## config.mk

```make
export PLATFORM = ihp-sg13g2
export DESIGN_NAME = tmcu_uart_rx_fifo
export DESIGN_NICKNAME = d
export VERILOG_FILES = /design/src/rtl/tmcu_uart_rx_fifo.sv
export SDC_FILE = /design/constraint.sdc
export NUM_CORES = 1
export LEC_CHECK = 0
export ABC_AREA = 0
export ABC_CLOCK_PERIOD_IN_PS = 2000
export BUFFER_PORTS_ARGS = -buffer_cell sg13g2_buf_4
export CAP_MARGIN = 20
export CORE_AREA = 18 18 136 151
export CTS_CLUSTER_DIAMETER = 150
export CTS_CLUSTER_SIZE = 7
export DETAILED_ROUTE_END_ITERATION = 12
export DIE_AREA = 0 0 154 169
export PLACE_DENSITY = 0.86
export RECOVER_POWER = 100
export SETUP_SLACK_MARGIN = 0.5
export SKIP_CTS_REPAIR_TIMING = 1
export SLEW_MARGIN = 20
export SYNTH_ARGS = -nofsm -noshare
export SYNTH_HDL_FRONTEND = slang
export SYNTH_SLANG_ARGS = --single-unit
```

## constraint.sdc

```tcl
create_clock -name clk -period 2 [get_ports clk]
set_input_delay 0.2 -clock clk [delete_from_list [all_inputs] [get_ports clk]]
set_output_delay 0.2 -clock clk [all_outputs]
set_load 0.1 [all_outputs]
```

## src/rtl/tmcu_uart_rx_fifo.sv

```systemverilog
`timescale 1ns/1ps
// tmcu_uart_rx_fifo: 16x oversampled UART receiver with majority vote,
// framing/break detection and a show-ahead receive FIFO.
module tmcu_uart_rx_fifo #(
  parameter int CLK_FREQ   = 25000000,
  parameter int BAUD_RATE  = 115200,
  parameter int FIFO_DEPTH = 8
) (
  input  logic                              clk,
  input  logic                              rst_n,
  input  logic                              rx,
  input  logic                              rd_en,
  output logic [7:0]                        rd_data,
  output logic                              rd_valid,
  output logic [$clog2(FIFO_DEPTH+1)-1:0]   fifo_count,
  input  logic                              clear_err,
  output logic                              overrun,
  output logic                              frame_err,
  output logic                              break_det
);

  localparam int OS_DIV =
    (CLK_FREQ + 8 * BAUD_RATE) / (16 * BAUD_RATE);
  localparam int DW = (OS_DIV > 1) ? $clog2(OS_DIV) : 1;
  localparam int AW = $clog2(FIFO_DEPTH);
  localparam int CW = $clog2(FIFO_DEPTH + 1);

  typedef enum logic [2:0] {
    IDLE, START, DATA, STOP, IDLE_WAIT
  } state_e;

  state_e         state_q, state_d;
  logic           rx_m_q, rx_s_q, prev_q, arm_q;
  logic [1:0]     vld_q;
  logic [DW-1:0]  div_q, div_d;
  logic [3:0]     s_q, s_d;
  logic [2:0]     bit_q, bit_d;
  logic [1:0]     v_q, v_d;
  logic [7:0]     sh_q, sh_d;
  logic           push_q, push_d;
  logic           fe_set, brk_set;
  logic           os_tick, maj;

  logic [7:0]     mem_q [FIFO_DEPTH];
  logic [AW-1:0]  wr_q, rd_q;
  logic [CW-1:0]  cnt_q, cnt_d;
  logic           full, empty, pop, push_ok, ovr_set;
  logic           ovr_q, fe_q, brk_q;

  // arm_q keeps a line that is already low out of reset from
  // looking like a start edge: the real line must be seen high first.
  always_ff @(posedge clk) begin
    if (!rst_n) begin
      rx_m_q <= 1'b1;
      rx_s_q <= 1'b1;
      prev_q <= 1'b1;
      vld_q  <= 2'b00;
      arm_q  <= 1'b0;
    end else begin
      rx_m_q <= rx;
      rx_s_q <= rx_m_q;
      prev_q <= rx_s_q;
      vld_q  <= {vld_q[0], 1'b1};
      if (vld_q[1] && rx_s_q) arm_q <= 1'b1;
    end
  end

  assign os_tick = (div_q == DW'(OS_DIV - 1));
  assign maj = (v_q[0] & v_q[1]) | (v_q[0] & rx_s_q) |
               (v_q[1] & rx_s_q);

  always_comb begin
    state_d = state_q;
    div_d   = '0;
    s_d     = s_q;
    bit_d   = bit_q;
    v_d     = v_q;
    sh_d    = sh_q;
    push_d  = 1'b0;
    fe_set  = 1'b0;
    brk_set = 1'b0;
    if (state_q != IDLE) begin
      div_d = os_tick ? '0 : div_q + DW'(1);
    end
    unique case (state_q)
      IDLE: begin
        if (arm_q && prev_q && !rx_s_q) begin
          state_d = START;
          s_d     = 4'd0;
        end
      end
      START, DATA, STOP: begin
        if (os_tick) begin
          s_d = s_q + 4'd1;
          if (s_q == 4'd7) v_d[0] = rx_s_q;
          if (s_q == 4'd8) v_d[1] = rx_s_q;
          if (s_q == 4'd9) begin
            if (state_q == START && maj) begin
              state_d = IDLE;
            end
            if (state_q == DATA) begin
              sh_d = {maj, sh_q[7:1]};
            end
            if (state_q == STOP) begin
              if (maj) begin
                push_d  = 1'b1;
                state_d = IDLE;
              end else begin
                fe_set  = 1'b1;
                brk_set = (sh_q == 8'h00);
                state_d = IDLE_WAIT;
              end
            end
          end
          if (s_q == 4'd15) begin
            if (state_q == START) begin
              state_d = DATA;
              bit_d   = 3'd0;
            end else if (state_q == DATA) begin
              if (bit_q == 3'd7) state_d = STOP;
              else bit_d = bit_q + 3'd1;
            end
          end
        end
      end
      IDLE_WAIT: begin
        if (rx_s_q) state_d = IDLE;
      end
      default: state_d = IDLE;
    endcase
  end

  always_ff @(posedge clk) begin
    if (!rst_n) begin
      state_q <= IDLE;
      div_q   <= '0;
      s_q     <= 4'd0;
      bit_q   <= 3'd0;
      v_q     <= 2'b11;
      sh_q    <= 8'h00;
      push_q  <= 1'b0;
    end else begin
      state_q <= state_d;
      div_q   <= div_d;
      s_q     <= s_d;
      bit_q   <= bit_d;
      v_q     <= v_d;
      sh_q    <= sh_d;
      push_q  <= push_d;
    end
  end

  assign full    = (cnt_q == CW'(FIFO_DEPTH));
  assign empty   = (cnt_q == '0);
  assign pop     = rd_en & ~empty;
  assign push_ok = push_q & (~full | pop);
  assign ovr_set = push_q & full & ~pop;

  always_comb begin
    cnt_d = cnt_q;
    if (push_ok && !pop) cnt_d = cnt_q + CW'(1);
    if (pop && !push_ok) cnt_d = cnt_q - CW'(1);
  end

  always_ff @(posedge clk) begin
    if (rst_n && push_ok) mem_q[wr_q] <= sh_q;
  end

  // Sticky flags: a set in the same cycle as clear_err wins.
  always_ff @(posedge clk) begin
    if (!rst_n) begin
      wr_q  <= '0;
      rd_q  <= '0;
      cnt_q <= '0;
      ovr_q <= 1'b0;
      fe_q  <= 1'b0;
      brk_q <= 1'b0;
    end else begin
      if (push_ok) wr_q <= wr_q + AW'(1);
      if (pop) rd_q <= rd_q + AW'(1);
      cnt_q <= cnt_d;
      ovr_q <= ovr_set | (ovr_q & ~clear_err);
      fe_q  <= fe_set | (fe_q & ~clear_err);
      brk_q <= brk_set | (brk_q & ~clear_err);
    end
  end

  assign rd_data    = mem_q[rd_q];
  assign rd_valid   = ~empty;
  assign fifo_count = cnt_q;
  assign overrun    = ovr_q;
  assign frame_err  = fe_q;
  assign break_det  = brk_q;

endmodule
```

==> impl_metrics.env, run 1 <==
export IMPL_status="finished, violations left"
export IMPL_metal4_length_um=368
export IMPL_busiest_layer="Metal2"
export IMPL_failed_checks="fanout limit"
export IMPL_postPlaceCellArea_um2=10600
export IMPL_rr_worst_depth=6
export IMPL_grt_pass1_wl_um=22700
export IMPL_tightest_slew_ns=0.589
export IMPL_postLayoutCellArea_um2=11000
export IMPL_fin_crit_ns=1.62
export IMPL_grt_setup_unrepaired="true"
export IMPL_drv_cap=0
export IMPL_worst_hold_slack_ns=0.0953
export IMPL_setup_violations_final=0
export IMPL_reg2reg_from="fifo_count[2]"
export IMPL_io_pins=21
export IMPL_viasPerCell=5.75
export IMPL_syn_avg_cell_area_um2=22.7
export IMPL_chipWidth_um=154
export IMPL_yosysSeqAreaShare_pct=55.6
export IMPL_reg2reg_slack_ns=0.52
export IMPL_final_nets=580
export IMPL_hp_start="clear_err"
export IMPL_hold_viol_final=0
export IMPL_route_detailed_drc=0
export IMPL_grtUsagemetal2_pct=20.0
export IMPL_min_path_type="in2reg"
export IMPL_synth_mux_area_fraction_pct=21.2
export IMPL_yosys_warnings=1
export IMPL_ir_drop_mv=6.10
export IMPL_synthSimpleGateAreaFrac_pct=12.4
export IMPL_clock_skew_ns=0.00755
export IMPL_ys_types=39
export IMPL_finish_utilization_pct=72.9
export IMPL_mappedNetlistArea_um2=9780
export IMPL_cts_buffer_depth=2
export IMPL_drv_fanout=1
export IMPL_grt_overflow=0
export IMPL_ys_ff_latch=111
export IMPL_die_area_um2=26000
export IMPL_wl_metal2_um=7710
export IMPL_yosysTopAreaCell="dfrbpq_1"
export IMPL_gp_congestion=0.480
export IMPL_critPathMaxFanout=6
export IMPL_n_antenna_cell=0
export IMPL_holdPathEnd="break_det"
export IMPL_leakage_nw=325
export IMPL_syn2layout_area_growth_pct=12.7
export IMPL_avgRoutedWirePerCell_um=23.6
export IMPL_worst_slack_ns=0.383
export IMPL_via_count=3377
export IMPL_r2r_end="mem_q[5][7]"
export IMPL_firstDrtPassIters=4
export IMPL_hpwl_um=10200
export IMPL_synth_compound_area_share_pct=3.49
export IMPL_p_per_area_nw_per_um2=426
export IMPL_htree_levels=4
export IMPL_drt_total_wl_um=13900
export IMPL_antenna_found_initial=0
export IMPL_hold_path_depth=4
export IMPL_num_rows=34
export IMPL_clk_transition_reported_paths_ns=0.04
export IMPL_postRouteAntennaNets=0
export IMPL_port_buffers=20
export IMPL_use_metal4_pct=0.406
export IMPL_syn_inst=431
export IMPL_cts_sinks=111
export IMPL_critPathRequiredTime_ns=1.80
export IMPL_grt_usage_pct=7.56
export IMPL_grtUsagemetal3_pct=11.0
export IMPL_taps=0
export IMPL_crit_path_end_kind="output pin"
export IMPL_dieHeight_um=169
export IMPL_layout_drive_gt1_share_pct=7.33
export IMPL_slew_headroom_pct=76.5
export IMPL_core_area_um2=15100
export IMPL_grt_max_degree=17
export IMPL_wl_metal3_um=5760
export IMPL_synth_xor_area_share_pct=1.63
export IMPL_ctsRootBufferMaster="buf_4"
export IMPL_worstSetupPathType="reg2out"
export IMPL_cts_tree="done"
export IMPL_grt_pass1_vias=3619
export IMPL_yosys_top_cells_area="dfrbpq_1 56%, mux2_1 13%, mux4_1 6.2%, buf_8 2.2%, nor2_1 2.1%"
export IMPL_fin_setup_tns_ns=0
export IMPL_finalMaxSlewViolations=0
export IMPL_start_kind="register"
export IMPL_drt_first_iter_violations=192
export IMPL_clock_latency_ns=0.34
export IMPL_synth_comb_area_leader="multiplexers"
export IMPL_start_util_pct=64.7
export IMPL_clock_fmax_mhz=619
export IMPL_cts_buffers=17
export IMPL_place_ws_ns=0.252
export IMPL_cp_arrival_ns=1.42
export IMPL_synth_main_ff_cell="dfrbpq_1"
export IMPL_final_period_utilization_pct=80.8
export IMPL_synth_top_area_share_pct=55.6
-- cells by family after synthesis --
family                 Yosys count
AO/OA/AOI/OAI                   34
XOR/XNOR                        11
buffers and inverters           47
flip-flops                     111
multiplexers                    96
other                            1
AND/OR/NAND/NOR                131
-- metal layers --
layer   share of wire (%)  vias to the layer above
Metal1                  -                     1801
Metal2                 56                     1508
Metal3                 42                       66
Metal4                2.7                        2
Metal5               0.10                        -
-- cells in the final DEF, fill, tap and decap left out, drive strengths merged, types with 3 or more instances in the layout --
master,instances
buf,81
mux2,80
nor2b,4
nand2,21
xnor2,5
a221oi,3
inv,11
mux4,16
a21o,4
nand4,7
dfrbpq,111
nor3,15
tiehi,111
nor2,30
and2,16
o21ai,12
a21oi,14
nor4,7
xor2,6
or2,3
nand2b,12
nand3,8
-- synthesized netlist by cell type, types with 8 or more instances --
cell / instances
nor3_1: 13
inv_1: 10
mux4_1: 16
nand2b_1: 11
nand2_1: 19
a21oi_1: 14
nand3_1: 8
mux2_1: 72
nor2_1: 28
and2_1: 16
dfrbpq_1: 111
mux2_2: 8
buf_8: 9
buf_1: 17
o21ai_1: 12
-- worst max path at each step --
stage,from,to,slack [ns],cells past startpoint
floorplan,fifo_count[1],fifo_count[0],0.51,7
global placement,rd_en,mem_q[6][7],0.30,6
detailed placement,rd_en,mem_q[6][4],0.25,6
CTS,register,rd_data[0],0.13,4
global route,register,rd_data[4],0.27,4
finish,register,rd_data[4],0.38,4
-- worst max-delay path, stage by stage, from the launching register on --
cell and delay [ns]:
dfrbpq_1 0.29, buf_1 0.19, mux4_1 0.18, mux2_1 0.12
buf_1 0.29
-- registers in the layout, indices dropped and copies added (netlist names), named ones only --
signal and flops:
arm_q 1, bit_q 3, break_det 1, div_q 4, fifo_count 4, frame_err 1, mem_q 64, overrun 1
prev_q 1, push_q 1, rd_q 3, rx_m_q 1, rx_s_q 1, s_q 4, sh_q 8, state_q 3
v_q 2, vld_q 2, wr_q 3
-- area by class of cell --
cell class | instances | area (µm²)
multi-input cells | 272 | 3760
flip-flops and latches | 111 | 5440
inverters | 10 | 54.4
clock inverters | 1 | 5.44
fillers | 607 | 4090
clock buffers | 30 | 486
tie cells | 111 | 806
repair buffers | 52 | 472
-- through the flow --
stage,instances,power (mW)
4_1_cts,582,4.74
5_1_grt,587,4.84
3_5_place_dp,551,3.55
2_1_floorplan,541,3.49
6_report,587,4.70
3_3_place_gp,551,3.54
-- power breakdown --
part | switching [mW] | total [mW] | internal (mW)
combinational | 0.271 | 0.418 | 0.147
sequential | 0.0294 | 3.08 | 3.05
clock | 0.526 | 1.21 | 0.679
total | 0.827 | 4.70 | 3.87
Note: power is estimated with default switching activity, not from simulation.
==> inputs of run 2 (changes only) <==
ABC_CLOCK_PERIOD_IN_PS = 1400   (was 2000)
CORE_AREA = 18 18 147 162   (was 18 18 136 151)
DIE_AREA = 0 0 165 180   (was 0 0 154 169)
PLACE_DENSITY = 0.77   (was 0.86)
clock period = 1.4 ns   (was 2 ns; I/O delays follow)
==> impl_metrics.env, run 2 (same netlist as run 1, synthesis figures left out) <==
export IMPL_htree_levels=4
export IMPL_metal4_length_um=478
export IMPL_setup_violations_final=0
export IMPL_final_period_utilization_pct=93.4
export IMPL_io_pins=21
export IMPL_top_regs="mem_q: 64 flops, sh_q: 8 flops"
export IMPL_core_area_um2=18000
export IMPL_combPwrFrac_pct=9.5
export IMPL_netSwitchingPower_mw=1.38
export IMPL_drv_cap=0
export IMPL_via_count=3636
export IMPL_cts_buffers=17
export IMPL_grt_max_degree=17
export IMPL_clockPowerShare_pct=34.5
export IMPL_postRouteAntennaNets=0
export IMPL_cts_tree="done"
export IMPL_status="finished, violations left"
export IMPL_cts_sinks=111
export IMPL_layout_drive_gt1_share_pct=16.6
export IMPL_critPathMaxFanout=7
export IMPL_route_detailed_drc=0
export IMPL_cts_buffer_depth=2
export IMPL_critPathRequiredTime_ns=1.26
export IMPL_grt_overflow=0
export IMPL_swShare_pct=17.5
export IMPL_die_area_um2=29700
export IMPL_largest_register_ff_count=64
export IMPL_drv_fanout=1
export IMPL_clock_latency_ns=0.30
export IMPL_internal_power_mw=6.54
export IMPL_chipWidth_um=165
export IMPL_wl_metal2_um=8820
export IMPL_drt_first_iter_violations=170
export IMPL_ir_drop_mv=11.0
export IMPL_worstSetupPathType="reg2out"
export IMPL_instances_no_fill=637
export IMPL_max_flop_register="mem_q"
export IMPL_clk_transition_reported_paths_ns=0.03
export IMPL_clock_fmax_mhz=765
export IMPL_viasPerCell=5.71
export IMPL_start_kind="register"
export IMPL_wl_metal3_um=6330
export IMPL_firstDrtPassIters=4
export IMPL_n_antenna_cell=0
export IMPL_hold_viol_final=0
export IMPL_placed_cells=554
export IMPL_fin_crit_ns=1.31
export IMPL_cp_arrival_ns=1.17
export IMPL_taps=0
export IMPL_hpwl_um=10300
export IMPL_grt_pass1_wl_um=22700
export IMPL_pwr_share_seq_pct=56.0
export IMPL_syn2layout_area_growth_pct=24.7
export IMPL_slew_headroom_pct=83.1
export IMPL_failed_checks="fanout limit"
export IMPL_ctsRootBufferMaster="buf_8"
export IMPL_nFillCells=774
export IMPL_gp_congestion=0.474
export IMPL_clock_skew_ns=0.0113
export IMPL_leakage_nw=456
export IMPL_start_util_pct=54.4
export IMPL_grt_pass1_vias=3634
export IMPL_final_nets=629
export IMPL_layout_commonest_cell="tiehi"
export IMPL_port_buffers=20
export IMPL_min_path_type="in2reg"
export IMPL_p_per_area_nw_per_um2=649
export IMPL_antenna_found_initial=0
export IMPL_num_rows=37
export IMPL_tightest_slew_ns=0.424
export IMPL_fin_setup_tns_ns=0
export IMPL_avgRoutedWirePerCell_um=24.5
export IMPL_grt_usage_pct=6.68
export IMPL_finalMaxSlewViolations=0
export IMPL_drt_total_wl_um=15600
export IMPL_grt_setup_unrepaired="true"
export IMPL_crit_path_end_kind="output pin"
export IMPL_layout_common_cells="111 x tiehi, 97 x dfrbpq_1, 81 x buf_1, 64 x mux2_1, 24 x nor2_1"
export IMPL_dieHeight_um=180
[run 2: final cells by class]
type / instances / area, µm² / share of cell area [%]
tie cells: 111 / 806 / 6.60
multi-input cells: 272 / 3870 / 31.7
inverters: 10 / 56.2 / 0.461
flip-flops and latches: 111 / 5460 / 44.8
clock inverters: 1 / 5.44 / 0.0446
clock buffers: 31 / 851 / 6.98
repair buffers: 101 / 1150 / 9.42
[run 2: worst paths after layout]
kind                 startpoint  cells after the start  slack [ns]          end
setup / recovery       register                      4        0.09   rd_data[2]
hold / removal        clear_err                      4        0.09      overrun
setup reg to reg  fifo_count[2]                      7        0.11  mem_q[6][3]
hold reg to reg        vld_q[0]                      1        0.27     vld_q[1]
[run 2: critical path, stage by stage, from the launching register on]
cell and delay [ns]:
dfrbpq_2 0.23, buf_8 0.12, mux4_1 0.24, mux2_2 0.14, buf_4 0.14
[run 2: metal layers]
metal / global-route usage [%] / share of wire, % / up-vias
Metal2: 16.5 / 56 / 1627
Metal5: 0 / 0 / -
Metal1: - / - / 1907
Metal3: 10.7 / 41 / 102
Metal4: 0 / 3.1 / 0
[run 2: power by group through the flow]
stage	clock, mW	combinational (mW)	sequential [mW]
floorplan	0	0.504	4.53
global placement	0	0.620	4.46
detailed placement	0	0.627	4.47
CTS	2.77	0.628	4.42
global route	2.87	0.799	4.44
finish	2.73	0.756	4.43
[run 2: through the flow]
stage	area, µm²	hold WS [ns]	total power [mW]	util, %	setup slack (ns)
6_report	12200	0.0945	7.92	67.8	0.0922
5_1_grt	12200	0.0749	8.11	67.8	-0.00290
4_1_cts	11500	-0.0189	7.82	64.1	-0.104
3_5_place_dp	10700	0.260	5.09	59.4	0.0280
3_3_place_gp	10700	0.252	5.08	59.4	0.0915
2_1_floorplan	10700	0.172	5.03	-	-0.0511
==> inputs of run 3 (changes only) <==
ABC_CLOCK_PERIOD_IN_PS = 1500   (was 1400)
CORE_AREA = 18 18 140 155   (was 18 18 147 162)
DIE_AREA = 0 0 158 173   (was 0 0 165 180)
GPL_ROUTABILITY_DRIVEN = 0   (was unset)
PLACE_DENSITY = 0.81   (was 0.77)
clock period = 1.5 ns   (was 1.4 ns; I/O delays follow)
==> impl_metrics.env, run 3 (same netlist as run 1, synthesis figures left out) <==
export IMPL_status="finished, violations left"
export IMPL_failed_checks="fanout limit"
export IMPL_final_period_utilization_pct=90.2
export IMPL_ir_drop_mv=13.9
export IMPL_antenna_found_initial=0
export IMPL_drv_cap=0
export IMPL_layout_common_cells="111 x tiehi, 98 x dfrbpq_1, 80 x buf_1, 64 x mux2_1, 39 x buf_8"
export IMPL_port_buffers=20
export IMPL_min_path_type="in2reg"
export IMPL_largest_register_ff_count=64
export IMPL_viasPerCell=5.66
export IMPL_crit_path_end_kind="register"
export IMPL_setup_violations_final=0
export IMPL_grt_pass1_wl_um=22300
export IMPL_cts_sinks=111
export IMPL_top_regs="mem_q: 64 flops, sh_q: 8 flops"
export IMPL_start_util_pct=59.2
export IMPL_cts_buffer_depth=2
export IMPL_grt_usage_pct=7.08
export IMPL_regArea_um2=5460
export IMPL_dieHeight_um=173
export IMPL_ctsRootBufferMaster="buf_4"
export IMPL_critPathRequiredTime_ns=1.72
export IMPL_final_nets=635
export IMPL_leakage_nw=373
export IMPL_syn2layout_area_growth_pct=23.0
export IMPL_route_detailed_drc=0
export IMPL_hold_path_depth=4
export IMPL_fin_crit_ns=1.35
export IMPL_chipWidth_um=158
export IMPL_die_area_um2=27300
export IMPL_core_area_um2=16500
export IMPL_grt_overflow=0
export IMPL_clock_skew_ns=0.00379
export IMPL_hpwl_um=10000
export IMPL_n_antenna_cell=0
export IMPL_taps=0
export IMPL_grt_pass1_vias=3513
export IMPL_multi_input_area_um2=3880
export IMPL_finalMaxSlewViolations=0
export IMPL_via_count=3632
export IMPL_fin_setup_tns_ns=0
export IMPL_nFillCells=655
export IMPL_cts_tree="done"
export IMPL_firstDrtPassIters=4
export IMPL_tightest_slew_ns=0.437
export IMPL_layout_drive_gt1_share_pct=16.8
export IMPL_drt_first_iter_violations=202
export IMPL_start_kind="register"
export IMPL_grt_setup_unrepaired="true"
export IMPL_p_per_area_nw_per_um2=538
export IMPL_rr_worst_depth=8
export IMPL_power_mw=6.47
export IMPL_postRouteAntennaNets=0
export IMPL_cts_buffers=17
export IMPL_slew_headroom_pct=82.6
export IMPL_avgRoutedWirePerCell_um=23.8
export IMPL_drt_total_wl_um=15300
export IMPL_drv_fanout=1
export IMPL_num_rows=36
export IMPL_grt_max_degree=17
export IMPL_clock_fmax_mhz=739
export IMPL_critPathMaxFanout=5
export IMPL_clk_transition_reported_paths_ns=0.04
export IMPL_io_pins=21
export IMPL_worstSetupPathType="reg2reg"
export IMPL_hold_viol_final=0
export IMPL_max_flop_register="mem_q"
export IMPL_htree_levels=4
export IMPL_clock_latency_ns=0.34
export IMPL_layout_commonest_cell="tiehi"
export IMPL_cp_arrival_ns=1.58
[run 3: final cells by class]
type | count | area share (%)
inverters | 10 | 0.468
repair buffers | 107 | 11.1
clock buffers | 30 | 4.04
clock inverters | 1 | 0.0452
multi-input cells | 272 | 32.2
flip-flops and latches | 111 | 45.4
tie cells | 111 | 6.70
[run 3: power breakdown]
group          internal [mW]  total [mW]  switching (mW)
Combinational          0.352       0.746           0.395
Sequential              4.07        4.12          0.0493
Clock                  0.905        1.60           0.699
[run 3: critical path, stage by stage (launching register included)]
cell           delay (ns)
dfrbpq_2             0.20
nand2b_1             0.09
nor4_1               0.05
dlygate4sd2_1        0.26
nor3_2               0.13
buf_1                0.10
nand2_1              0.14
buf_8                0.14
mux2_1               0.13
[run 3: layer usage]
metal / track usage, % / wire length (µm) / vias to the layer above
Metal1: - / - / 1919
Metal2: 18.0 / 8760 / 1624
Metal3: 10.9 / 6080 / 87
Metal4: 0 / 418 / 2
Metal5: 0 / 16 / -
[run 3: per-stage QoR]
stage	hold slack, ns	instance area (µm²)	util [%]	std cells	worst slack (ns)
after detailed placement	0.256	10700	64.5	550	-0.0605
after CTS	-0.0468	11100	67.5	581	-0.0642
after global placement	0.256	10700	64.5	550	0.0490
after global routing	0.0253	12000	72.8	642	0.0453
final	0.0478	12000	72.8	642	0.147
after floorplan	0.182	10700	-	541	0.0489
[run 3: final timing paths]
check / start / to / slack, ns
worst max register to register: fifo_count[2] / mem_q[0][7] / 0.15
worst min-delay path: clear_err / break_det / 0.05
worst max-delay path: fifo_count[2] / mem_q[0][7] / 0.15
worst min register to register: vld_q[0] / vld_q[1] / 0.26
